--- src/rtl/multicycle_control_pkg.sv ---
// Shared constants for the multi-cycle MIPS control path: opcodes, funct
// codes, ALU operation selects, state encoding and mux encodings.
package multicycle_control_pkg;

    // Opcodes of the supported MIPS subset
    localparam logic [5:0] OP_RTYPE = 6'h00;
    localparam logic [5:0] OP_LW    = 6'h23;
    localparam logic [5:0] OP_SW    = 6'h2B;
    localparam logic [5:0] OP_BEQ   = 6'h04;
    localparam logic [5:0] OP_ADDI  = 6'h08;
    localparam logic [5:0] OP_J     = 6'h02;

    // R-type funct codes
    localparam logic [5:0] FN_ADD = 6'h20;
    localparam logic [5:0] FN_SUB = 6'h22;
    localparam logic [5:0] FN_AND = 6'h24;
    localparam logic [5:0] FN_OR  = 6'h25;
    localparam logic [5:0] FN_NOR = 6'h27;
    localparam logic [5:0] FN_SLT = 6'h2A;

    // ALU operation selects
    localparam logic [3:0] ALU_AND = 4'b0000;
    localparam logic [3:0] ALU_OR  = 4'b0001;
    localparam logic [3:0] ALU_ADD = 4'b0010;
    localparam logic [3:0] ALU_SUB = 4'b0110;
    localparam logic [3:0] ALU_SLT = 4'b0111;
    localparam logic [3:0] ALU_NOR = 4'b1100;

    // ALU operand B mux
    localparam logic [1:0] SRCB_REGB   = 2'b00;
    localparam logic [1:0] SRCB_FOUR   = 2'b01;
    localparam logic [1:0] SRCB_IMM    = 2'b10;
    localparam logic [1:0] SRCB_IMM_SH = 2'b11;

    // PC source mux
    localparam logic [1:0] PCSRC_ALU    = 2'b00;
    localparam logic [1:0] PCSRC_ALUOUT = 2'b01;
    localparam logic [1:0] PCSRC_JUMP   = 2'b10;

    // Control FSM state encoding; codes 12-15 are unused
    typedef enum logic [3:0] {
        S_FETCH   = 4'd0,
        S_DECODE  = 4'd1,
        S_MEMADDR = 4'd2,
        S_MEMRD   = 4'd3,
        S_MEMWB   = 4'd4,
        S_MEMWR   = 4'd5,
        S_EXEC_R  = 4'd6,
        S_RWB     = 4'd7,
        S_BRANCH  = 4'd8,
        S_JUMP    = 4'd9,
        S_EXEC_I  = 4'd10,
        S_IWB     = 4'd11
    } state_t;

endpackage

--- src/rtl/multicycle_control_alu_op_decode.sv ---
// Maps an R-type funct field to an ALU operation select and flags any
// funct outside the supported set. Purely combinational.
module alu_op_decode
    import multicycle_control_pkg::*;
(
    input  logic [5:0] funct,
    output logic [3:0] sel_op,
    output logic       illegal_funct
);

    // Unsupported funct codes select AND and raise the illegal flag
    always_comb begin
        sel_op        = ALU_AND;
        illegal_funct = 1'b0;
        case (funct)
            FN_ADD:  sel_op = ALU_ADD;
            FN_SUB:  sel_op = ALU_SUB;
            FN_AND:  sel_op = ALU_AND;
            FN_OR:   sel_op = ALU_OR;
            FN_NOR:  sel_op = ALU_NOR;
            FN_SLT:  sel_op = ALU_SLT;
            default: illegal_funct = 1'b1;
        endcase
    end

endmodule

--- src/rtl/multicycle_control.sv ---
// Multi-cycle MIPS control FSM. The state register is the only storage;
// every datapath control is decoded from the current state plus the
// memReady / zeroFlag / opcode / funct inputs.
module multicycle_control
    import multicycle_control_pkg::*;
(
    input  logic       clk,
    input  logic       rst_n,
    input  logic [5:0] opcode,
    input  logic [5:0] funct,
    input  logic       zeroFlag,
    input  logic       memReady,
    output logic [3:0] selOp,
    output logic       aluSrcA,
    output logic [1:0] aluSrcB,
    output logic [1:0] pcSource,
    output logic       pcWrite,
    output logic       irWrite,
    output logic       iorD,
    output logic       memRead,
    output logic       memWrite,
    output logic       regWrite,
    output logic       regDst,
    output logic       memToReg,
    output logic       illegal,
    output logic [3:0] state
);

    state_t     state_q;
    state_t     state_d;
    logic [3:0] funct_op;
    logic       funct_illegal;

    alu_op_decode u_alu_op_decode (
        .funct         (funct),
        .sel_op        (funct_op),
        .illegal_funct (funct_illegal)
    );

    assign state = state_q;

    // State register, forced back to FETCH asynchronously by reset
    always_ff @(posedge clk or negedge rst_n) begin
        if (!rst_n) begin
            state_q <= S_FETCH;
        end else begin
            state_q <= state_d;
        end
    end

    // Next-state and output decode; strobes are suppressed while reset is held
    always_comb begin
        state_d  = state_q;
        selOp    = ALU_AND;
        aluSrcA  = 1'b0;
        aluSrcB  = SRCB_REGB;
        pcSource = PCSRC_ALU;
        pcWrite  = 1'b0;
        irWrite  = 1'b0;
        iorD     = 1'b0;
        memRead  = 1'b0;
        memWrite = 1'b0;
        regWrite = 1'b0;
        regDst   = 1'b0;
        memToReg = 1'b0;
        illegal  = 1'b0;

        case (state_q)
            S_FETCH: begin
                memRead = 1'b1;
                aluSrcB = SRCB_FOUR;
                selOp   = ALU_ADD;
                irWrite = memReady;
                pcWrite = memReady;
                if (memReady) begin
                    state_d = S_DECODE;
                end
            end
            S_DECODE: begin
                aluSrcB = SRCB_IMM_SH;
                selOp   = ALU_ADD;
                case (opcode)
                    OP_RTYPE:    state_d = S_EXEC_R;
                    OP_LW, OP_SW: state_d = S_MEMADDR;
                    OP_BEQ:      state_d = S_BRANCH;
                    OP_ADDI:     state_d = S_EXEC_I;
                    OP_J:        state_d = S_JUMP;
                    default: begin
                        illegal = 1'b1;
                        state_d = S_FETCH;
                    end
                endcase
            end
            S_MEMADDR: begin
                aluSrcA = 1'b1;
                aluSrcB = SRCB_IMM;
                selOp   = ALU_ADD;
                if (opcode == OP_LW) begin
                    state_d = S_MEMRD;
                end else if (opcode == OP_SW) begin
                    state_d = S_MEMWR;
                end else begin
                    state_d = S_FETCH;
                end
            end
            S_MEMRD: begin
                memRead = 1'b1;
                iorD    = 1'b1;
                if (memReady) begin
                    state_d = S_MEMWB;
                end
            end
            S_MEMWB: begin
                regWrite = 1'b1;
                memToReg = 1'b1;
                state_d  = S_FETCH;
            end
            S_MEMWR: begin
                memWrite = 1'b1;
                iorD     = 1'b1;
                if (memReady) begin
                    state_d = S_FETCH;
                end
            end
            S_EXEC_R: begin
                aluSrcA = 1'b1;
                aluSrcB = SRCB_REGB;
                selOp   = funct_op;
                if (funct_illegal) begin
                    illegal = 1'b1;
                    state_d = S_FETCH;
                end else begin
                    state_d = S_RWB;
                end
            end
            S_RWB: begin
                regWrite = 1'b1;
                regDst   = 1'b1;
                state_d  = S_FETCH;
            end
            S_EXEC_I: begin
                aluSrcA = 1'b1;
                aluSrcB = SRCB_IMM;
                selOp   = ALU_ADD;
                state_d = S_IWB;
            end
            S_IWB: begin
                regWrite = 1'b1;
                state_d  = S_FETCH;
            end
            S_BRANCH: begin
                aluSrcA  = 1'b1;
                aluSrcB  = SRCB_REGB;
                selOp    = ALU_SUB;
                pcSource = PCSRC_ALUOUT;
                pcWrite  = zeroFlag;
                state_d  = S_FETCH;
            end
            S_JUMP: begin
                pcSource = PCSRC_JUMP;
                pcWrite  = 1'b1;
                state_d  = S_FETCH;
            end
            default: begin
                state_d = S_FETCH;
            end
        endcase

        if (!rst_n) begin
            pcWrite  = 1'b0;
            irWrite  = 1'b0;
            memWrite = 1'b0;
            regWrite = 1'b0;
        end
    end

endmodule

--- config.mk ---
export PLATFORM = ihp-sg13g2
export DESIGN_NAME = multicycle_control
export DESIGN_NICKNAME = d
export VERILOG_FILES = /design/src/rtl/multicycle_control_pkg.sv /design/src/rtl/multicycle_control_alu_op_decode.sv /design/src/rtl/multicycle_control.sv
export SDC_FILE = /design/constraint.sdc
export NUM_CORES = 1
export LEC_CHECK = 0
export ABC_AREA = 1
export BUFFER_PORTS_ARGS = -buffer_cell sg13g2_buf_2
export CORE_AREA = 20 20 83 86
export DETAILED_ROUTE_END_ITERATION = 10
export DIE_AREA = 0 0 103 106
export PLACE_DENSITY = 0.51
export REMOVE_ABC_BUFFERS = 1
export SYNTH_ARGS = -nofsm -noshare
export SYNTH_HDL_FRONTEND = slang
export SYNTH_SLANG_ARGS = --single-unit
export TNS_END_PERCENT = 5
--- constraint.sdc ---
create_clock -name clk -period 0.9 [get_ports clk]
set_input_delay 0.09 -clock clk [delete_from_list [all_inputs] [get_ports clk]]
set_output_delay 0.09 -clock clk [all_outputs]
set_load 0.01 [all_outputs]
Yosys cells after proc, flatten, opt, wreduce, memory -nomap -nowiden. Cells that the tools add are included.

Equal/unequal tests: 25. Muxes and demuxes: 28. Reductions and logical operators: 12.

Operators by type and width (count): $eq 6x6->1 const B (8); $pmux 4 s5 (2); $pmux 4 s7 (1); $eq 4x3->1 const B (4); $eq 4x4->1 const B (4); $mux 1 (14); $mux 4 (3); $pmux 4 s3 (1); $reduce_or 6->1 (2); $mux 3 (3); $eq 4x2->1 const B (2); $reduce_or 2->1 (4); $reduce_or 4->1 (2); $eq 6x2->1 const B (1); $eq 6x3->1 const B (1); $eq 6x4->1 const B (1); $logic_not 6->1 (1); $ne 2x2->1 const B (3); $pmux 2 s3 (1); $eq 4x1->1 const B (1); $logic_not 4->1 (1); $pmux 2 s2 (1); $pmux 1 s3 (1); $reduce_and 3->1 (1); other kinds (2) (2).

Register bits after elaboration: 4. Input port bits: 16. Output and inout bits: 22. Logic and storage cells: 66.

Longest topological paths before layout. Gate-level depths: netlist of the first run.

Depth in word-level cells: 4. Depth in mapped cells: 9. Depth with buffers taken out: 9.

Hierarchy. From an unflattened synthesis of the first run, not the netlist that was laid out.

Cells, all modules: 124. Area, all modules: 1210.2 µm².

Modules (own cells, without submodules): multicycle_control (instances 1, cells an instance 99, area an instance 996.1 µm², seq. area each 196.0 µm²); alu_op_decode (instances 1, cells an instance 25, area an instance 214.1 µm², seq. area each 0.0 µm²).

Least setup slack after synthesis of the first run. No wires, ideal clock.

Path kind: reg2reg. Start point: reg state_q[2] (netlist: state[2]). End point: reg state_q[1] (netlist: state[1]). Library setup time: 0.117 ns. Arrival: 0.745 ns. Data required time: 0.783 ns. Slack: 0.038 ns. Cell stages (with the launch flop): 8. Buffers on the path: 0. Period minus slack after synthesis: 0.862 ns. Cell sequence: dfrbpq_1 -> inv_4 -> nor2_2 -> inv_2 -> nor3_2 -> a21oi_1 -> nor2b_1 -> nand2_1.

Cells in the longest elaborated chain, start to end: 3. Elaborated cells between the ends (all ways): 12. Classes of those cells: eq/ne: 9; mux: 1; reduce/logical: 2.

Ends and longest elaborated chain: start: declaration (line multicycle_control.sv:29) `state_t state_q;`; start signal: assignment (line multicycle_control.sv:47) `state_q <= state_d;`; $eq 4x2->1 (tied with other cells) (line multicycle_control.sv:68) `case (state_q)`; $ne 2x2->1 (no source line); $reduce_and 3->1 (no source line).

Several ways; a longest one is shown, not always the timed one. A chain may end at the register's enable or synchronous reset.

Worst setup path after layout of the first run.
Start point: reg state_q[2] (netlist: state[2]). End point: out selOp[0].

Cells in the longest elaborated chain, start to end: 3. Elaborated cells between the ends (all ways): 8. Classes of those cells: eq/ne: 5; mux: 1; reduce/logical: 2.

Ends and longest elaborated chain: $eq 4x2->1 (tied with other cells) (line multicycle_control.sv:68); $reduce_or 4->1 (no source line); $pmux 4 s3 * (line multicycle_control.sv:68); end: declaration (line multicycle_control.sv:13) `output logic [3:0] selOp,`.

Every way passes the cells marked *; elsewhere a longest branch is shown, timed or not.

==> results of run 1 <==
[where the power goes]
group          switching [mW]  internal (mW)
registers              0.0449          0.323
logic                   0.570          0.520
clock network          0.0502         0.0651
[worst paths after layout]
path | to | depth (start not counted) | slack (ns) | start
worst max-delay path | selOp[0] | 7 | -0.10 | state[2]
worst min-delay path | state[3] | 1 | 0.16 | rst_n
worst max register to register | state[2] | 9 | -0.09 | state[0]
worst min register to register | state[1] | 3 | 0.43 | state[1]
max in group asynchronous | state[2] | 1 | 0.72 | rst_n
min in group clk | state[2] | 5 | 0.28 | opcode[3]
[metrics by stage]
step           setup slack, ns  utilization [%]  hold slack (ns)  instances
2_1_floorplan          0.03757                -           0.1870        120
3_3_place_gp          -0.06151            44.71           0.3043        182
3_5_place_dp          -0.06012            44.71           0.3042        182
4_1_cts                -0.1118            47.36           0.1544        190
5_1_grt                -0.1783            48.41           0.1499        192
6_report               -0.1014            48.41           0.1572        192
[repair_timing]
action                     in CTS  in global routing
gates resized for setup        12                  8
setup endpoints to repair      18                 19
pin swaps                       6                  4
setup buffers                   5                  2
[cells by family after synthesis]
group | Yosys count | synth area share (%)
flops | 4 | 16.98
xor+xnor | 1 | 1.258
simple gates | 72 | 54.41
compound gates | 17 | 13.67
buf+inv | 26 | 13.68
[synthesized netlist by cell type (2+ instances only)]
| library cell | count | share of area (%) |
|---|---|---|
| nor2_1 | 15 | 9.4 |
| dfrbpq_1 | 4 | 17 |
| nand3_1 | 6 | 4.7 |
| nor3_1 | 5 | 3.9 |
| nor2b_1 | 4 | 3.1 |
| nor2_2 | 5 | 4.7 |
| a21oi_1 | 9 | 7.1 |
| nand2_2 | 6 | 5.7 |
| nand2_1 | 25 | 16 |
| o21ai_1 | 6 | 4.7 |
| inv_2 | 6 | 3.8 |
| a22oi_1 | 2 | 1.9 |
| inv_1 | 19 | 9.0 |
[final cells by class]
class	count	area share [%]
multi-input cells	90	46.28
repair buffers	69	32.37
flip-flops and latches	4	11.12
inverters	26	8.739
clock buffers	3	1.490
[cell usage in the layout (no fill, tap or decap), types with 2 or more instances in the layout]
| cell | synthesis | routed |
|---|---|---|
| a21oi_1 | 9 | 8 |
| a22oi_1 | 2 | 2 |
| buf_1 | 0 | 27 |
| buf_2 | 0 | 44 |
| dfrbpq_2 | 0 | 4 |
| inv_1 | 19 | 18 |
| inv_2 | 6 | 7 |
| nand2_1 | 25 | 20 |
| nand2_2 | 6 | 11 |
| nand3_1 | 6 | 6 |
| nor2_1 | 15 | 11 |
| nor2_2 | 5 | 9 |
| nor2b_1 | 4 | 4 |
| nor3_1 | 5 | 4 |
| nor3_2 | 1 | 2 |
| o21ai_1 | 6 | 6 |
[critical path, stage by stage (launching register included)]
cell and delay, ns:
dfrbpq_2 0.22, inv_4 0.03, nor2_2 0.06, inv_2 0.04, nor3_2 0.10, inv_2 0.08
nor4_2 0.12, buf_2 0.12
[metal layers]
layer   global-route usage [%]  wire length, µm
Metal3                   6.517             1514
Metal2                   12.23             2032
Metal4                       0               19
Metal5                       0                0
==> results.cfg, run 1 <==
[global_routing]
grt_pass1_vias = 917
antenna_found_initial = 0
grt_usage_pct = 4.470
grt_max_degree = 7
grt_pass1_wl_mm = 5.428
grt-ovfl-total = 0

[cts]
clk_pin_slew_worst_paths_ns = 0.04
h-tree-depth = 1
hold_buffers = 0
cts.sinks = 4
numCtsBuffers = 3
cts_buffer_depth = 2
cts_tree = built
insertion_delay_ns = 0.14
cts_root_buf = buf_2

[synthesis]
seq_area_frac_synth_pct = 16.98
syn_inst = 120
synth_area_um2 = 1154
synth_seq_cells = 4
synth_top_flop_cell = dfrbpq_1
synth_cell_types = 21
postSynthAreaPerCell_um2 = 9.616
yosysWarnings = 1

[routing]
totalWireLength_mm = 3.565
drt_first_pass_iters = 4
drtIter0Drc = 29
viasPerCell = 4.995
vias = 959
drcViolationCount = 0
wl_per_cell_um = 18.57
ant_nets = 0

[placed_design]
dp_hpwl_mm = 2.944
dpl_cell_area_um2 = 1687
gp_congestion = 0.5150
port_buffers = 37

[setup_path]
crit_path_start_kind = register
cp-end-kind = output port
critPathRequiredTime_ns = 0.81
crit_arrival_ns = 0.91
worstPathMaxFanout = 5
crit_type = reg2out

[finish]
finalInstanceArea_um2 = 1827
nets = 210
multi_input_area_um2 = 845.5
n_antenna_cell = 0
drive_gt1_share_pct = 42.71
area_delta_synth_final_pct = 58.33
regArea_um2 = 203.2
largest_reg_flops = 4
nFillCells = 272

[power_and_ir_drop]
power_density_nw_per_um2 = 860.9
power_mw = 1.573
p_leak_nw = 126.5
ir_drop_uv = 14730

[sta]
setup_viol = 15
max-slew-margin-rel_pct = 94.23
finClkSkew_ns = 0.005903
fin_crit_sh_pct = 111.3
setup_ws_ns = -0.1014
hold_violations = 0
fmax_mhz = 998.6
period_needed_ns = 1.001
finalSetupTns_ns = -0.9365
worst_pin_slew_ns = 0.1446
slew_violations = 0
drv_fanout = 0
grt_setup_unrepaired = true

[floorplan]
initial_core_util_pct = 30.58
die_y_um = 106
tap_cells = 0
std_cell_rows = 16
die_w_um = 103
fp.coreArea_um2 = 3774
die_area_um2 = 10920
ios = 38

[worst_hold_path]
hp-class = in2async

[run]
cap_violations = 0

[status]
run_status = complete, but fails checks
violations = setup timing
Note: power is estimated with default switching activity, not from simulation.
==> run 2, diff against run 1 <==
BUFFER_PORTS_ARGS = -buffer_cell sg13g2_buf_1   (was -buffer_cell sg13g2_buf_2)
==> results.cfg, run 2 (synthesis gave the netlist of run 1 again) <==
[routing]
drt_first_pass_iters = 4
drcViolationCount = 0
wl_per_cell_um = 17.30
totalWireLength_mm = 3.357
vias = 943
highest_layer = Metal4
ant_nets = 0
routed-wl-metal3_mm = 1.511
metal2_length_mm = 1.816
metal4_length_um = 29
viasPerCell = 4.861
drtIter0Drc = 36

[setup_path]
cpMostUsedCell = inv_2
critPathRequiredTime_ns = 0.81
crit_arrival_ns = 0.89
slowest_stage = dfrbpq_2
cp-end-kind = output port
r2r_start = state[0]
worstPathMaxFanout = 6
cp_cell_sequence = inv_4 > nor2_2 > inv_2 > nor3_2 > inv_2 > nor4_2 > buf_2
crit_path_start_kind = register
max_stage_delay_ns = 0.22
setup.worst_path.start = state[2]
crit_type = reg2out

[global_routing]
grt_pass1_wl_mm = 5.385
grt_max_degree = 7
grt-ovfl-total = 0
grt_pass1_vias = 933
grt_usage_pct = 4.373
antenna_found_initial = 0

[sta]
drv_fanout = 0
finClkSkew_ns = 0.005942
fin_crit_sh_pct = 108.5
max-slew-margin-rel_pct = 94.23
fmax_mhz = 1024
setup_viol = 13
slew_violations = 0
period_needed_ns = 0.9769
worst_pin_slew_ns = 0.1446
hold_violations = 0
grt_setup_unrepaired = true
timing.hold.ws_ns = 0.2714
finalSetupTns_ns = -0.5056
setup_ws_ns = -0.07686

[floorplan]
fp.coreArea_um2 = 3774
die_area_um2 = 10920
tap_cells = 0
std_cell_rows = 16
die_y_um = 106
ios = 38
die_w_um = 103
initial_core_util_pct = 30.58

[cts]
h-tree-depth = 1
cts_tree = built
insertion_delay_ns = 0.14
numCtsBuffers = 3
cts_root_buf = buf_2
hold_buffers = 0
cts_buffer_depth = 2
cts.sinks = 4
clk_pin_slew_worst_paths_ns = 0.03

[placed_design]
dpl_cell_area_um2 = 1649
port_buffers = 37
pre_cts_ws_ns = -0.09433
gp_congestion = 0.5337
dp_hpwl_mm = 2.882

[finish]
finalInstanceArea_um2 = 1805
largest_reg_flops = 4
utilization_pct = 47.84
drive_gt1_share_pct = 30.41
area_delta_synth_final_pct = 56.45
layout_commonest_cell = buf_1
n_antenna_cell = 0
nets = 212
final_cell_mix = buf_1 (52), nand2_1 (21), buf_2 (21), inv_1 (18), nor2_1 (12)

[status]
run_status = complete, but fails checks
violations = setup timing

[power_and_ir_drop]
p_leak_nw = 129.8
power_density_nw_per_um2 = 855.1
ir_drop_uv = 12180

[worst_hold_path]
hold_path.startpoint = memReady
hp-class = in2reg

[run]
cap_violations = 0
## run 2: changes by cell type in the layout (fill, tap and decap cells not counted), sizes merged
cell / before / now
buf: 72 / 74
## run 2: path summary, 6_finish.rpt
path	end	slack, ns	depth (start not counted)
worst max-delay path	selOp[0]	-0.08	7
worst min-delay path	state[1]	0.27	6
worst max register to register	state[0]	-0.04	10
worst min register to register	state[1]	0.42	3
max in group asynchronous	state[3]	0.59	2
min in group asynchronous	state[1]	0.28	2
## run 2: worst max-delay path, delay by kind of cell (launching register included)
kind | cells | cell delay (ns)
buffers and inverters | 4 | 0.26
AND/OR/NAND/NOR | 3 | 0.26
flip-flops | 1 | 0.22
## run 2: metal layers
layer	vias to the layer above	GRT usage [%]
Metal5	-	0
Metal4	0	0
Metal3	6	6.550
Metal2	412	11.72
Metal1	525	-
## run 2: repair_timing
action                                  4_1_cts  5_1_grt
endpoints found under the setup margin       18       19
resized for setup                            17       17
pin swaps                                     4        4
setup buffers                                 2        3
## run 2: power breakdown
part	switching (mW)	total, mW	internal, mW
Sequential	0.0438	0.366	0.323
Combinational	0.557	1.07	0.510
Clock	0.0455	0.111	0.0650
## run 2: area by class of cell
type,count,area [µm²]
Sequential cell,4,203.2
Inverter,26,159.7
Timing Repair Buffer,71,564.3
Fill cell,252,1969
Clock buffer,3,27.22
Multi-Input combinational cell,90,851.0
## run 2: metrics by stage
step | instances | power (mW)
floorplan | 120 | 0.8457
detailed placement | 186 | 1.311
finish | 194 | 1.544
global placement | 186 | 1.311
global route | 194 | 1.684
CTS | 191 | 1.476
==> run 3, diff against run 2 <==
CORE_AREA = 24 24 87 90   (was 20 20 83 86)
DIE_AREA = 0 0 111 114   (was 0 0 103 106)
SETUP_SLACK_MARGIN = 0.4   (was default)
SKIP_LAST_GASP = 1   (was default)
==> results.cfg, run 3 (synthesis gave the netlist of run 1 again) <==
[status]
run_status = complete, but fails checks
violations = setup timing

[routing]
wl_per_cell_um = 17.63
ant_nets = 0
viasPerCell = 4.728
drt_first_pass_iters = 4
metal2_length_mm = 1.883
metal4_length_um = 23
totalWireLength_mm = 3.367
drcViolationCount = 0
vias = 903
drtIter0Drc = 40
routed-wl-metal3_mm = 1.461

[floorplan]
fp.coreArea_um2 = 3803
initial_core_util_pct = 30.34
tap_cells = 0
die_w_um = 111
std_cell_rows = 16
ios = 38
die_area_um2 = 12650
die_y_um = 114

[cts]
insertion_delay_ns = 0.13
clk_pin_slew_worst_paths_ns = 0.03
h-tree-depth = 1
cts_buffer_depth = 2
numCtsBuffers = 3
cts.sinks = 4
cts_root_buf = buf_2
cts_tree = built

[global_routing]
grt_usage_pct = 3.813
grt_pass1_vias = 940
antenna_found_initial = 0
grt-ovfl-total = 0
grt_max_degree = 7
grt_pass1_wl_mm = 5.421

[sta]
fmax_mhz = 994.7
slew_violations = 0
finClkSkew_ns = 0.002865
grt_setup_unrepaired = true
setup_ws_ns = -0.1054
hold_violations = 0
fin_crit_sh_pct = 111.7
timing.hold.ws_ns = 0.2721
max-slew-margin-rel_pct = 93.70
period_needed_ns = 1.005
drv_fanout = 0
worst_pin_slew_ns = 0.1579
setup_viol = 17

[finish]
layout_commonest_cell = buf_1
area_delta_synth_final_pct = 49.37
final_cell_mix = buf_1 (63), nand2_1 (24), inv_1 (19), nor2_1 (14), a21oi_1 (9)
nFillCells = 277
drive_gt1_share_pct = 18.85
largest_reg_flops = 4
n_antenna_cell = 0
nets = 209

[setup_path]
slowest_stage = dfrbpq_2
cp-end-kind = output port
crit_path_start_kind = register
crit_type = reg2out
worstPathMaxFanout = 6
cpMostUsedCell = inv_4
crit_arrival_ns = 0.92
max_stage_delay_ns = 0.22
critPathRequiredTime_ns = 0.81
crit_buf_inv = 4
cp_cell_sequence = inv_4 > nor2_2 > inv_2 > nor3_2 > inv_4 > nor4_2 > buf_2
cp_top_family = simple AND/OR/NAND/NOR gates

[placed_design]
port_buffers = 37
dp_hpwl_mm = 3.058
pre_cts_ws_ns = -0.03127
gp_congestion = 0.5217

[worst_hold_path]
hp-class = in2async

[power_and_ir_drop]
p_leak_nw = 130.5
ir_drop_uv = 13790
power_density_nw_per_um2 = 844.5
power_mw = 1.456

[run]
cap_violations = 0
## run 3: changes by cell type in the layout (fill, tap and decap cells not counted), sizes merged
cell | before | now
buf | 74 | 71
## run 3: final timing paths
path | start | to | slack, ns | cells past startpoint
min in group clk | memReady | state[1] | 0.28 | 6
max in group asynchronous | rst_n | state[1] | 0.60 | 2
min reg2reg | state[1] | state[1] | 0.42 | 3
max | state[2] | selOp[0] | -0.11 | 7
max reg2reg | state[0] | state[2] | -0.06 | 9
min | rst_n | state[2] | 0.27 | 2
## run 3: area by class of cell
type | count | area, µm² | share of cell area (%)
Timing Repair Buffer | 68 | 517.1 | 30.00
Clock buffer | 3 | 27.22 | 1.579
Multi-Input combinational cell | 90 | 814.7 | 47.26
Inverter | 26 | 161.5 | 9.368
Sequential cell | 4 | 203.2 | 11.79
## run 3: report_power, final
part | internal [mW] | switching (mW)
logic | 0.449 | 0.529
registers | 0.323 | 0.0455
clock network | 0.0650 | 0.0443
total | 0.837 | 0.619
## run 3: layer usage
layer	up-vias	GRT usage (%)	part of all wire, %
Metal1	519	-	-
Metal2	378	9.911	56
Metal3	6	5.882	43
Metal4	0	0	0.68
Metal5	-	0	0
## run 3: stage by stage
stage,TNS [ns],area (µm²),std cells,utilization (%)
after global placement,-0.07619,1637,184,43.03
after global routing,-2.309,1724,191,45.32
after CTS,-1.027,1693,188,44.51
final,-0.8964,1724,191,45.32
after floorplan,0,1154,120,-
after detailed placement,-0.07759,1637,184,43.03
## run 3: repair_timing
item	in CTS	in global routing
pin swaps	0	2
setup buffers	1	3
hold buffers	0	0
resized for setup	8	3
endpoints found under the setup margin	26	26
